The PDK used here is ASAP7 with modified .lib files: the timing, capacitance and power values were changed, while the .lef, .gds and wire RC files are unchanged. All results below are for the modified .lib, and differ from what the original PDK gives.

File: src/rtl/arb_pkg.sv
// Shared definitions for the round-robin arbiter and its grant session controller.
package arb_pkg;

  localparam int N_REQ = 4;
  localparam int PTR_W = $clog2(N_REQ);

  typedef enum logic [1:0] {
    IDLE,
    BUSY,
    RELEASE,
    FLUSH
  } state_t;

  // Index of the set bit in a one-hot vector (bitwise OR of set indices if not one-hot).
  function automatic logic [31:0] onehot2idx(input logic [31:0] vec);
    logic [31:0] result;
    result = '0;
    for (int i = 0; i < 32; i++) begin
      if (vec[i]) result = result | 32'(i);
    end
    return result;
  endfunction

endpackage

File: src/rtl/onehot_check.sv
// Combinational classifier for a grant vector: empty, one-hot, and the one-hot index.
module onehot_check
  import arb_pkg::*;
#(
  parameter int N = N_REQ,
  localparam int PW = $clog2(N)
) (
  input  logic [N-1:0]  vec,
  output logic          is_zero,
  output logic          is_onehot,
  output logic [PW-1:0] idx
);

  // Clearing the lowest set bit leaves zero only when exactly one bit was set.
  always_comb begin
    is_zero   = (vec == '0);
    is_onehot = !is_zero && ((vec & (vec - N'(1))) == '0);
    idx       = PW'(onehot2idx(32'(vec)));
  end

endmodule

File: src/rtl/grant_session_ctrl.sv
// Locks an arbiter grant into a bus session, tracks it to completion or timeout,
// advances the round-robin pointer, then ignores stale grants still in the arbiter pipeline.
module grant_session_ctrl
  import arb_pkg::*;
#(
  parameter int N         = N_REQ,
  parameter int MAX_HOLD  = 16,
  parameter int FLUSH_CYC = 3,
  localparam int PW = $clog2(N)
) (
  input  logic          clk,
  input  logic          rst_n,
  input  logic [N-1:0]  req,
  input  logic [N-1:0]  grant,
  input  logic [N-1:0]  done,
  output logic [PW-1:0] ptr,
  output logic [PW-1:0] owner,
  output logic          owner_valid,
  output logic [N-1:0]  ack,
  output logic          timeout,
  output logic          grant_err
);

  localparam int HW = $clog2(MAX_HOLD + 1);
  localparam int FW = (FLUSH_CYC > 0) ? $clog2(FLUSH_CYC + 1) : 1;
  localparam logic [HW-1:0] HOLD_MAX   = HW'(MAX_HOLD);
  localparam logic [FW-1:0] FLUSH_INIT = FW'(FLUSH_CYC);
  localparam logic [N-1:0]  ONE_N      = N'(1);

  state_t         state;
  logic [HW-1:0]  hold_cnt;
  logic [FW-1:0]  flush_cnt;
  logic           g_zero;
  logic           g_onehot;
  logic [PW-1:0]  g_idx;
  logic [PW-1:0]  next_ptr;

  onehot_check #(.N(N)) u_grant_chk (
    .vec       (grant),
    .is_zero   (g_zero),
    .is_onehot (g_onehot),
    .idx       (g_idx)
  );

  // Pointer moves one past the finished owner so it gets lowest priority next round.
  always_comb begin
    next_ptr = (owner == PW'(N - 1)) ? '0 : owner + PW'(1);
  end

  // Session FSM with hold and flush counters; all outputs registered.
  always_ff @(posedge clk or negedge rst_n) begin
    if (!rst_n) begin
      state       <= IDLE;
      ptr         <= '0;
      owner       <= '0;
      owner_valid <= 1'b0;
      ack         <= '0;
      timeout     <= 1'b0;
      grant_err   <= 1'b0;
      hold_cnt    <= '0;
      flush_cnt   <= '0;
    end else begin
      timeout <= 1'b0;
      case (state)
        IDLE: begin
          if (!g_zero && !g_onehot) begin
            grant_err <= 1'b1;
          end else if (g_onehot && req[g_idx]) begin
            owner       <= g_idx;
            owner_valid <= 1'b1;
            ack         <= ONE_N << g_idx;
            hold_cnt    <= HW'(1);
            state       <= BUSY;
          end
        end
        BUSY: begin
          if (done[owner] || !req[owner]) begin
            owner_valid <= 1'b0;
            ack         <= '0;
            state       <= RELEASE;
          end else if (hold_cnt == HOLD_MAX) begin
            owner_valid <= 1'b0;
            ack         <= '0;
            timeout     <= 1'b1;
            state       <= RELEASE;
          end else begin
            hold_cnt <= hold_cnt + HW'(1);
          end
        end
        RELEASE: begin
          ptr <= next_ptr;
          if (FLUSH_CYC == 0) begin
            state <= IDLE;
          end else begin
            flush_cnt <= FLUSH_INIT;
            state     <= FLUSH;
          end
        end
        FLUSH: begin
          if (flush_cnt != '0) flush_cnt <= flush_cnt - FW'(1);
          if (flush_cnt <= FW'(1)) state <= IDLE;
        end
        default: state <= IDLE;
      endcase
    end
  end

endmodule

File: config.mk
export PLATFORM = asap7
export DESIGN_NAME = grant_session_ctrl
export DESIGN_NICKNAME = d
export VERILOG_FILES = /design/src/rtl/arb_pkg.sv /design/src/rtl/onehot_check.sv /design/src/rtl/grant_session_ctrl.sv
export SDC_FILE = /design/constraint.sdc
export NUM_CORES = 1
export LEC_CHECK = 0
export BUFFER_PORTS_ARGS = -buffer_cell BUFx2_ASAP7_75t_R
export CAP_MARGIN = 20
export CORE_AREA = 2.5 2.5 8.7 8.9
export CORNER = TC
export CTS_CLUSTER_DIAMETER = 5
export DETAILED_ROUTE_END_ITERATION = 12
export DIE_AREA = 0 0 11.2 11.4
export GPL_TIMING_DRIVEN = 0
export PLACE_DENSITY = 0.74
export SLEW_MARGIN = 15
export SYNTH_ARGS = -nofsm -noshare
export SYNTH_HDL_FRONTEND = slang
export SYNTH_HIERARCHICAL = 1
export SYNTH_MINIMUM_KEEP_SIZE = 0
export SYNTH_SLANG_ARGS = --single-unit
export TC_NLDM_LIB_FILES = /design/modified/asap7sc7p5t_AO_RVT_TT_nldm_211120.lib /design/modified/asap7sc7p5t_INVBUF_RVT_TT_nldm_220122.lib /design/modified/asap7sc7p5t_OA_RVT_TT_nldm_211120.lib /design/modified/asap7sc7p5t_SIMPLE_RVT_TT_nldm_211120.lib /design/modified/asap7sc7p5t_SEQ_RVT_TT_nldm_220123.lib
File: constraint.sdc
# times in ps, capacitances in fF
create_clock -name clk -period 263 [get_ports clk]
set_clock_uncertainty 15 [all_clocks]
set_input_delay 26.3 -clock clk [delete_from_list [all_inputs] [get_ports clk]]
set_output_delay 26.3 -clock clk [all_outputs]
set_load 1 [all_outputs]
File: asap7_excerpts/config.mk
# From asap7/config.mk (excerpt)
# The design's config.mk overrides what is set with ?=.
export DONT_USE_CELLS          = *x1p*_ASAP7* *xp*_ASAP7*
export DONT_USE_CELLS          += SDF* ICG*
export IO_PLACER_H             ?= M4
export IO_PLACER_V             ?= M5
export MIN_ROUTING_LAYER       ?= M2
export MIN_CLK_ROUTING_LAYER   ?= M4
export MAX_ROUTING_LAYER       ?= M7
File: asap7_excerpts/tech.lef
# From asap7/lef/asap7_tech_1x_201209.lef (excerpt)
LAYER M1
  TYPE ROUTING ;
  DIRECTION VERTICAL ;
  PITCH 0.036 ;
  WIDTH 0.018 ;
END M1
LAYER M2
  TYPE ROUTING ;
  DIRECTION HORIZONTAL ;
  WIDTH 0.018 ;
  PITCH 0.045 0.036 ;
END M2
LAYER M3
  TYPE ROUTING ;
  DIRECTION VERTICAL ;
  PITCH 0.036 ;
  WIDTH 0.018 ;
END M3
LAYER M4
  TYPE ROUTING ;
  DIRECTION HORIZONTAL ;
  PITCH 0.048 ;
  WIDTH 0.024 ;
END M4
LAYER M5
  TYPE ROUTING ;
  DIRECTION VERTICAL ;
  PITCH 0.048 ;
  WIDTH 0.024 ;
END M5
LAYER M6
  TYPE ROUTING ;
  DIRECTION HORIZONTAL ;
  PITCH 0.064 ;
  WIDTH 0.032 ;
END M6
LAYER M7
  TYPE ROUTING ;
  DIRECTION VERTICAL ;
  PITCH 0.064 ;
  WIDTH 0.032 ;
  TYPE ROUTING ;
  DIRECTION VERTICAL ;
END M7
# From asap7/lef/asap7sc7p5t_28_R_1x_220121a.lef (excerpt)
SITE asap7sc7p5t
  CLASS CORE ;
  SIZE 0.054 BY 0.270 ;
END asap7sc7p5t
File: asap7_excerpts/setRC.tcl
# From asap7/setRC.tcl (excerpt)
# Resistance in kohm and capacitance in fF, per um of wire. Final timing uses extracted values instead.
set_layer_rc -layer M2 -resistance 4.62311E-02 -capacitance 1.84542E-01
set_layer_rc -layer M3 -resistance 3.63251E-02 -capacitance 1.53955E-01
set_layer_rc -layer M4 -resistance 2.03083E-02 -capacitance 1.89434E-01
set_layer_rc -layer M5 -resistance 1.93005E-02 -capacitance 1.71593E-01
set_layer_rc -layer M6 -resistance 1.18619E-02 -capacitance 1.76146E-01
set_layer_rc -layer M7 -resistance 1.25311E-02 -capacitance 1.47030E-01
set_wire_rc -signal -resistance 3.23151E-02 -capacitance 1.73323E-01
set_wire_rc -clock -resistance 5.13971E-02 -capacitance 1.44549E-01
File: asap7_excerpts/modified/cells.lib
/* modified .lib (not the original values) */
/* Excerpt of the modified library that the flow read. Cells: for some kinds of gate, the type with
   the most total area after synthesis. Some cells of the worst setup path after layout are
   included. Delay tables are given for some arcs of that path, cut to the rows and columns near its
   slews and loads. Of an arc's conditions, only those that set its delay on the path are kept.
   Further tables are examples, with their first few index points only. All files have the units and
   conditions of the first. Other cells, attributes and tables are omitted. */
/* /design/modified/asap7sc7p5t_AO_RVT_TT_nldm_211120.lib (modified) */
library (asap7sc7p5t_AO_RVT_TT_nldm_211120) {
  delay_model : table_lookup;
  capacitive_load_unit (1,ff);
  leakage_power_unit : "1pW";
  time_unit : "1ps";
  voltage_unit : "1V";
  input_threshold_pct_fall : 50;
  input_threshold_pct_rise : 50;
  nom_voltage : 0.7;
  output_threshold_pct_fall : 50;
  output_threshold_pct_rise : 50;
  slew_lower_threshold_pct_fall : 10;
  slew_lower_threshold_pct_rise : 10;
  slew_upper_threshold_pct_fall : 90;
  slew_upper_threshold_pct_rise : 90;
  lu_table_template (delay_template_7x7_x1) {
    variable_1 : input_net_transition;
    variable_2 : total_output_net_capacitance;
  }
  power_lut_template (power_template_7x7_x1) {
    variable_1 : input_transition_time;
    variable_2 : total_output_net_capacitance;
  }
  cell (AO21x1_ASAP7_75t_R) {
    area : 0.08748;
    leakage_power () {
      value : 213.546;
    }
    pin (Y) {
      direction : output;
      function : "(A1 * A2) + (B)";
      max_capacitance : 46.08;
      timing () {
        related_pin : "A1";
        timing_sense : positive_unate;
        timing_type : combinational;
        cell_rise (delay_template_7x7_x1) {
          index_1 ("5, 10");
          index_2 ("0.72, 1.44, 2.88");
          values ( \
            "12.1165, 14.4947, 18.816", \
            "12.9216, 15.2986, 19.616" \
          );
        }
      }
      internal_power () {
        related_pin : "B";
        when : "(!A1 * !A2)";
        rise_power (power_template_7x7_x1) {
          index_1 ("5, 10");
          index_2 ("0.72, 1.44");
          values ( \
            "0.174855, 0.181868", \
            "0.167658, 0.174275" \
          );
        }
      }
    }
    pin (A1) {
      direction : input;
      capacitance : 0.578266;
    }
    pin (A2) {
      direction : input;
      capacitance : 0.592821;
    }
    pin (B) {
      direction : input;
      capacitance : 0.593566;
    }
  }
}
/* /design/modified/asap7sc7p5t_INVBUF_RVT_TT_nldm_220122.lib (modified) */
library (asap7sc7p5t_INVBUF_RVT_TT_nldm_211120) {
  lu_table_template (delay_template_7x7_x1) {
    variable_1 : input_net_transition;
    variable_2 : total_output_net_capacitance;
  }
  cell (BUFx3_ASAP7_75t_R) {
    area : 0.08748;
    pin (Y) {
      direction : output;
      function : "A";
      max_capacitance : 92.16;
      timing () {
        related_pin : "A";
        timing_sense : positive_unate;
        timing_type : combinational;
        cell_fall (delay_template_7x7_x1) {
          index_1 ("5, 10, 20");
          index_2 ("2.88, 5.76");
          values ( \
            "12.8294, 15.3853", \
            "13.9852, 16.54", \
            "16.4808, 19.0215" \
          );
        }
      }
    }
    pin (A) {
      direction : input;
      capacitance : 0.692549;
    }
  }
  cell (BUFx4f_ASAP7_75t_R) {
    area : 0.11664;
    leakage_power () {
      value : 564.804;
    }
    pin (Y) {
      direction : output;
      function : "A";
      max_capacitance : 184.32;
    }
    pin (A) {
      direction : input;
      capacitance : 1.10461;
    }
  }
  cell (INVx1_ASAP7_75t_R) {
    area : 0.04374;
    leakage_power () {
      value : 89.5279;
    }
    pin (Y) {
      direction : output;
      function : "!A";
      max_capacitance : 46.08;
      timing () {
        related_pin : "A";
        timing_sense : negative_unate;
        timing_type : combinational;
        cell_fall (delay_template_7x7_x1) {
          index_1 ("40, 80, 160");
          index_2 ("1.44, 2.88");
          values ( \
            "13.367, 18.4374", \
            "17.7884, 24.8974", \
            "23.4292, 33.2741" \
          );
        }
      }
    }
    pin (A) {
      direction : input;
      capacitance : 0.619928;
    }
  }
}
/* /design/modified/asap7sc7p5t_OA_RVT_TT_nldm_211120.lib (modified) */
library (asap7sc7p5t_OA_RVT_TT_nldm_211120) {
  lu_table_template (delay_template_7x7_x1) {
    variable_1 : input_net_transition;
    variable_2 : total_output_net_capacitance;
  }
  cell (OA21x2_ASAP7_75t_R) {
    area : 0.10206;
    leakage_power () {
      value : 398.321;
    }
    pin (Y) {
      direction : output;
      function : "(A1 * B) + (A2 * B)";
      max_capacitance : 92.16;
    }
    pin (A1) {
      direction : input;
      capacitance : 0.682261;
    }
    pin (A2) {
      direction : input;
      capacitance : 0.719416;
    }
    pin (B) {
      direction : input;
      capacitance : 0.704364;
    }
  }
  cell (OA31x2_ASAP7_75t_R) {
    area : 0.2187;
    pin (Y) {
      direction : output;
      function : "(A1 * B1) + (A2 * B1) + (A3 * B1)";
      max_capacitance : 92.16;
      timing () {
        related_pin : "B1";
        timing_sense : positive_unate;
        timing_type : combinational;
        when : "(A1 * !A2 * !A3)";
        cell_fall (delay_template_7x7_x1) {
          index_1 ("10, 20, 40");
          index_2 ("1.44, 2.88, 5.76");
          values ( \
            "24.2075, 27.7674, 33.2964", \
            "27.4637, 31.0113, 36.5437", \
            "33.8187, 37.3688, 42.8931" \
          );
        }
      }
    }
    pin (A1) {
      direction : input;
      capacitance : 1.08456;
    }
    pin (A2) {
      direction : input;
      capacitance : 1.09017;
    }
    pin (A3) {
      direction : input;
      capacitance : 1.30828;
    }
    pin (B1) {
      direction : input;
      capacitance : 0.617214;
    }
  }
}
/* /design/modified/asap7sc7p5t_SIMPLE_RVT_TT_nldm_211120.lib (modified) */
library (asap7sc7p5t_SIMPLE_RVT_TT_nldm_211120) {
  lu_table_template (delay_template_7x7_x1) {
    variable_1 : input_net_transition;
    variable_2 : total_output_net_capacitance;
  }
  power_lut_template (power_template_7x7_x1) {
    variable_1 : input_transition_time;
    variable_2 : total_output_net_capacitance;
  }
  cell (AND2x2_ASAP7_75t_R) {
    area : 0.08748;
    pin (Y) {
      direction : output;
      function : "(A * B)";
      max_capacitance : 92.16;
      timing () {
        related_pin : "A";
        timing_sense : positive_unate;
        timing_type : combinational;
        cell_rise (delay_template_7x7_x1) {
          index_1 ("10, 20, 40");
          index_2 ("1.44, 2.88");
          values ( \
            "20.2194, 23.7184", \
            "22.4805, 25.9736", \
            "26.1983, 29.7498" \
          );
        }
      }
    }
    pin (A) {
      direction : input;
      capacitance : 0.710489;
    }
    pin (B) {
      direction : input;
      capacitance : 0.773693;
    }
  }
  cell (AND3x1_ASAP7_75t_R) {
    area : 0.08748;
    leakage_power () {
      value : 187.414;
    }
    pin (Y) {
      direction : output;
      function : "(A * B * C)";
      max_capacitance : 46.08;
      internal_power () {
        related_pin : "C";
        rise_power (power_template_7x7_x1) {
          index_1 ("5, 10");
          index_2 ("0.72, 1.44, 2.88");
          values ( \
            "0.162493, 0.169581, 0.1772", \
            "0.15715, 0.163913, 0.171577" \
          );
        }
      }
    }
    pin (A) {
      direction : input;
      capacitance : 0.86694;
    }
    pin (B) {
      direction : input;
      capacitance : 0.812932;
    }
    pin (C) {
      direction : input;
      capacitance : 0.811866;
    }
  }
  cell (NAND2x1_ASAP7_75t_R) {
    area : 0.08748;
    leakage_power () {
      value : 225.352;
    }
    pin (Y) {
      direction : output;
      function : "(!A) + (!B)";
      max_capacitance : 46.08;
      timing () {
        related_pin : "A";
        timing_sense : negative_unate;
        timing_type : combinational;
        cell_rise (delay_template_7x7_x1) {
          index_1 ("5, 10, 20");
          index_2 ("0.72, 1.44");
          values ( \
            "8.71676, 11.2067", \
            "10.1577, 12.7294", \
            "13.2306, 15.7538" \
          );
        }
      }
    }
    pin (A) {
      direction : input;
      capacitance : 1.43577;
    }
    pin (B) {
      direction : input;
      capacitance : 1.43598;
    }
  }
  cell (NOR2x1_ASAP7_75t_R) {
    area : 0.08748;
    leakage_power () {
      value : 123.094;
    }
    pin (Y) {
      direction : output;
      function : "(!A * !B)";
      max_capacitance : 46.08;
      timing () {
        related_pin : "A";
        timing_sense : negative_unate;
        timing_type : combinational;
        cell_rise (delay_template_7x7_x1) {
          index_1 ("5, 10");
          index_2 ("0.72, 1.44, 2.88");
          values ( \
            "6.55228, 8.53302, 12.4351", \
            "7.6138, 9.61018, 13.5326" \
          );
        }
      }
    }
    pin (A) {
      direction : input;
      capacitance : 1.45197;
    }
    pin (B) {
      direction : input;
      capacitance : 1.47491;
    }
  }
  cell (OR3x1_ASAP7_75t_R) {
    area : 0.08748;
    leakage_power () {
      value : 225.233;
    }
    pin (Y) {
      direction : output;
      function : "(A) + (B) + (C)";
      max_capacitance : 46.08;
    }
    pin (A) {
      direction : input;
      capacitance : 0.709811;
    }
    pin (B) {
      direction : input;
      capacitance : 0.663674;
    }
    pin (C) {
      direction : input;
      capacitance : 0.664018;
    }
  }
  cell (OR5x1_ASAP7_75t_R) {
    area : 0.11664;
    pin (Y) {
      direction : output;
      function : "(A) + (B) + (C) + (D) + (E)";
      max_capacitance : 46.08;
      timing () {
        related_pin : "C";
        timing_sense : positive_unate;
        timing_type : combinational;
        cell_fall (delay_template_7x7_x1) {
          index_1 ("10, 20, 40");
          index_2 ("1.44, 2.88");
          values ( \
            "44.762, 51.4506", \
            "46.6429, 53.3386", \
            "50.2168, 56.8915" \
          );
        }
      }
    }
    pin (A) {
      direction : input;
      capacitance : 0.619993;
    }
    pin (B) {
      direction : input;
      capacitance : 0.5636;
    }
    pin (C) {
      direction : input;
      capacitance : 0.561607;
    }
    pin (D) {
      direction : input;
      capacitance : 0.562363;
    }
    pin (E) {
      direction : input;
      capacitance : 0.607133;
    }
  }
  cell (TIEHIx1_ASAP7_75t_R) {
    area : 0.04374;
    leakage_power () {
      value : 1.18372;
    }
    pin (H) {
      direction : output;
      function : "1";
    }
  }
  cell (XNOR2x1_ASAP7_75t_R) {
    area : 0.17496;
    leakage_power () {
      value : 562.282;
    }
    pin (Y) {
      direction : output;
      function : "(A * B) + (!A * !B)";
      max_capacitance : 46.08;
      timing () {
        related_pin : "A";
        timing_sense : positive_unate;
        timing_type : combinational;
        when : "B";
        cell_rise (delay_template_7x7_x1) {
          index_1 ("5, 10");
          index_2 ("0.72, 1.44, 2.88");
          values ( \
            "22.8724, 25.4508, 29.5651", \
            "24.5758, 27.0408, 31.2497" \
          );
        }
      }
    }
    pin (A) {
      direction : input;
      capacitance : 2.0666;
    }
    pin (B) {
      direction : input;
      capacitance : 2.06224;
    }
  }
}
/* /design/modified/asap7sc7p5t_SEQ_RVT_TT_nldm_220123.lib (modified) */
library (asap7sc7p5t_SEQ_RVT_TT_nldm_220123) {
  lu_table_template (delay_template_7x7) {
    variable_1 : input_net_transition;
    variable_2 : total_output_net_capacitance;
  }
  power_lut_template (passive_power_template_7x1) {
    variable_1 : input_transition_time;
  }
  cell (DFFASRHQNx1_ASAP7_75t_R) {
    area : 0.37908;
    leakage_power () {
      value : 366.465;
    }
    pin (QN) {
      direction : output;
      function : "IQN";
      max_capacitance : 46.08;
      timing () {
        related_pin : "CLK";
        timing_sense : non_unate;
        timing_type : rising_edge;
        cell_rise (delay_template_7x7) {
          index_1 ("20, 40");
          index_2 ("1.44, 2.88");
          values ( \
            "73.882, 84.1127", \
            "80.5578, 90.8016" \
          );
        }
      }
    }
    pin (CLK) {
      direction : input;
      capacitance : 0.573995;
      internal_power () {
        when : "(!D * !RESETN * !SETN * !QN)";
        rise_power (passive_power_template_7x1) {
          index_1 ("5, 10");
          values ( \
            "0.339108, 0.335417" \
          );
        }
      }
    }
    pin (D) {
      direction : input;
      capacitance : 0.696482;
    }
    pin (RESETN) {
      direction : input;
      capacitance : 0.91734;
    }
    pin (SETN) {
      direction : input;
      capacitance : 1.33852;
    }
    ff (IQN,IQNN) {
      clear : "!SETN";
      clocked_on : "CLK";
      next_state : "!D";
      preset : "!RESETN";
    }
  }
}
(results with the modified .lib)
### The excerpt's cells in the synthesized netlist

Instances and area:

| cell type | number | total area (um^2) |
|---|---|---|
| DFFASRHQNx1 | 20 | 7.582 |
| AO21x1 | 13 | 1.137 |
| AND3x1 | 12 | 1.050 |
| INVx1 | 23 | 1.006 |
| NAND2x1 | 7 | 0.612 |
| OA21x2 | 6 | 0.612 |
| AND2x2 | 5 | 0.437 |
| NOR2x1 | 5 | 0.437 |
| OR3x1 | 5 | 0.437 |
| BUFx4f | 2 | 0.233 |
| OA31x2 | 1 | 0.219 |
| XNOR2x1 | 1 | 0.175 |
| OR5x1 | 1 | 0.117 |
| TIEHIx1 | 1 | 0.044 |
| other types (19) | 36 | 4.170 |
| all cells | 138 | 18.269 |

### Worst setup path after layout, arc by arc

Extracted parasitics: loads include the wires, and delays are computed at the effective capacitance, not at the whole load.

| start of the path | value |
|---|---|
| kind | register to register |
| launch clock arrival | 32.5 ps |

Arc by arc:

| cell type | pins | transitions | input wire delay (ps) | slew at the input (ps) | load capacitance (fF) | cell delay (ps) | output arrival (ps) |
|---|---|---|---|---|---|---|---|
| DFFASRHQNx1 | CLK->QN | rise->rise | 0.0 | 25.4 | 2.32 | 81.9 | 114.3 |
| INVx1 | A->Y | rise->fall | 0.1 | 41.6 | 1.87 | 15.0 | 129.5 |
| OR5x1 | C->Y | fall->fall | 0.1 | 17.2 | 1.65 | 47.0 | 176.6 |
| OA31x2 | B1->Y | fall->fall | 0.2 | 21.9 | 2.43 | 30.4 | 207.2 |
| BUFx3 | A->Y | fall->fall | 0.2 | 14.8 | 3.13 | 15.3 | 222.7 |
| AND2x4 | B->Y | fall->fall | 0.4 | 8.4 | 4.21 | 20.1 | 243.2 |
| OAI21x1 | A2->Y | fall->rise | 0.2 | 11.9 | 0.82 | 10.8 | 254.2 |
| AND2x2 | A->Y | rise->rise | 0.1 | 16.6 | 0.73 | 20.0 | 274.2 |

| at the end point | value |
|---|---|
| arrival time | 274.3 ps |
| data required time | 264.2 ps |
| setup slack | -10.1 ps |

(results with the modified .lib)
==> qor.csv <==
stage,metric,value,unit
status,status,"complete, but fails checks",
status,violations,negative setup slack,
power_and_ir_drop,ir_worst_vdd,7.45,mV
logic_synthesis,ys.flop_type,DFFASRHQNx1,
placed_design,place_inst,225,
route,ant_nets,0,
route,vias,1431,
setup_path,critPathKind,flop to flop,
final_layout,syn_to_final_growth,33.8,%
die,initial_core_util,0.500,
logic_synthesis,synth_common_cells,"INVx1 (23), DFFASRHQNx1 (20), AO21x1 (13)",
final_layout,final_core_util,0.668,
clock_network,cts_tree,done,
logic_synthesis,yosys-top-cells-area,"DFFASRHQNx1 (42%), AO21x1 (6.2%), AND3x1 (5.7%)",
clock_network,cts-root-buf,BUFx2,
grt,grt.overflow.total,0,
sta,finalHoldViolCount,0,
die,die_h,11.4,um
power_and_ir_drop,power_density,26700,nW/um2
sta,tns,-26.8,ps
placed_design,gp_congestion,0.498,
clock_network,clk_latency,32,ps
route,wire_per_inst,1.56,um
grt,grt_use_m3,0.0729,
job,max-cap-violations,0,
logic_synthesis,synth_top_cell_area_share,0.415,
logic_synthesis,synth-async-reset-ratio,1.00,
logic_synthesis,syn_area,18.3,um2
die,rows,22,
final_layout,fillers,215,
logic_synthesis,yosysMostFrequentCell,INVx1,
clock_network,cts_buffers,3,
sta,report.final.setup_viol,4,
setup_path,crit_required,264,ps
logic_synthesis,synth.avg_cell_area,0.132,um2
final_layout,nets,223,
sta,fin_crit_sh,1.04,
final_layout,final_cell_area,24.4,um2
logic_synthesis,synth_top_area_cell,DFFASRHQNx1,
route,dr.first_iter.drc_count,52,
die,dieArea,128,um2
setup_path,worstPathArrival,274,ps
logic_synthesis,seq_area_frac_synth,0.415,
clock_network,clk_transition_reported_paths,25,ps
grt,grt_max_degree,21,
sta,setup_ws,-10.1,ps
logic_synthesis,synth_cell_types,33,
route,vias_per_cell,5.70,
sta,drv_slew,0,
sta,max_freq,3660,MHz
final_layout,n_antenna_cell,0,
grt,track_usage,0.0381,
power_and_ir_drop,fin_total_pwr,0.653,mW
logic_synthesis,syn_inst,138,
final_layout,final_cells,251,
die,io_pins,25,
sta,max_slew_margin,0.775,
grt,grt_pass1_vias,1374,
sta,worst-slew-pin-transition,71.9,ps
route,drc,0,
placed_design,place_area,22.1,um2
logic_synthesis,synth_warnings,33,
logic_synthesis,ys_ff_latch,20,
setup_path,cp-start-kind,flop,
grt,grtUsagem2,0.0719,
route,first_pass_iters,3,
sta,rsz0062_at_grt,yes,
die,design.core.area,36.6,um2
clock_network,cts-htree-levels,1,
placed_design,io_buffers,24,
hold_path,hp-class,input port to async pin,
placed_design,place_hpwl,304,um
final_layout,seqCellArea,7.58,um2
clock_network,cts.sinks,20,
grt,busiest_layer,M3,
setup_path,end_kind,flop,
clock_network,cts_buffer_depth,2,
grt,grtUsagem4,0.0287,
die,die_w,11.2,um
final_layout,drive_gt1_frac,0.420,
route,wl,392,um
setup_path,critPathMaxFanout,5,
sta,min_period,273,ps
grt,grt_pass1_wl,632,um
final_layout,multi_input_area,8.98,um2
power_and_ir_drop,leakage,34.6,nW
[metal layers]
metal	vias to the layer above	routed length, um
M6	0	0
M3	59	184
M2	777	146
M5	0	12
M1	583	-
M4	12	48
M7	-	0
[layout make-up]
type / instances / share of cell area
tie: 20 / 0.0358
clock buffer: 3 / 0.00895
multi-input combinational: 85 / 0.368
inverter: 28 / 0.0555
tap: 44 / 0.0525
buffer: 4 / 0.0155
sequential: 20 / 0.310
timing repair buffer: 47 / 0.154
[registers in the layout, indices dropped and copies added (netlist names)]
| name | flops |
|---|---|
| ptr | 2 |
| hold_cnt | 5 |
| owner | 2 |
| ack | 4 |
| timeout | 1 |
| grant_err | 1 |
| owner_valid | 1 |
| flush_cnt | 2 |
| state | 2 |
[critical path: stages (launching register included)]
cell,delay (ps)
DFFASRHQNx1,82
INVx1,15
OR5x1,47
OA31x2,30
BUFx3,15
AND2x4,20
OAI21x1,11
AND2x2,20
[kinds of logic (layout without fill, tap and decap cells)]
family                 count (synthesis)  after routing  share of synthesized area
buffers and inverters                 32             82                     0.0950
XOR/XNOR                               2              2                     0.0184
AND/OR/NAND/NOR                       47             47                      0.248
AO/OA/AOI/OAI                         36             36                      0.221
other                                  1             20                    0.00239
flip-flops                            20             20                      0.415
[where the power goes]
group | internal (mW) | leakage [nW] | switching [mW]
clock network | 0.0174 | 0.424 | 0.0300
logic | 0.239 | 29.8 | 0.176
registers | 0.172 | 4.37 | 0.0185
total | 0.429 | 34.6 | 0.225
[path summary, 6_finish.rpt]
path                                    startpoint               endpoint  slack (ps)  depth (start not counted)
min reg2reg                  grant_err$_DFFE_PN0P_  grant_err$_DFFE_PN0P_          50                          1
max reg2reg                hold_cnt[2]$_DFFE_PN0P_   state[1]$_DFFE_PN0P_         -10                          7
min in group clk                          grant[1]  grant_err$_DFFE_PN0P_          12                          4
min                                          rst_n   state[1]$_DFFE_PN0P_           9                          5
max in group asynchronous                    rst_n  grant_err$_DFFE_PN0P_         198                          5
max                        hold_cnt[2]$_DFFE_PN0P_   state[1]$_DFFE_PN0P_         -10                          7
[timing repair]
action                     CTS  global route
setup endpoints to repair   11            10
gates resized for setup      4             1
hold endpoints to repair    20             0
pin swaps                    5             7
hold buffers                 4             0
setup buffers               11             8
[cells in the final DEF, fill, tap and decap left out, types with 2 or more instances in the layout]
cell type	instances
DFFASRHQNx1	20
NAND2x1	7
AO21x1	12
NOR2x1	4
OA211x2	2
AO221x1	4
OR3x1	5
INVx2	3
NOR2x2	2
AOI21x1	3
TIEHIx1	20
OR2x2	3
OA21x2	6
BUFx2	33
BUFx3	18
INVx1	23
AO221x2	2
OAI21x1	3
AND3x1	12
INVx4	2
AO32x1	2
AND5x1	2
BUFx5	2
AND2x2	5
[through the flow]
step	hold slack, ps	worst slack, ps
5_1_grt	9.63	-15.0
3_3_place_gp	12.1	-37.3
2_1_floorplan	-14.1	-26.8
3_5_place_dp	12.1	-39.4
6_report	9.00	-10.1
4_1_cts	9.83	-9.77
No activity file was read; power rests on OpenSTA's default activity.
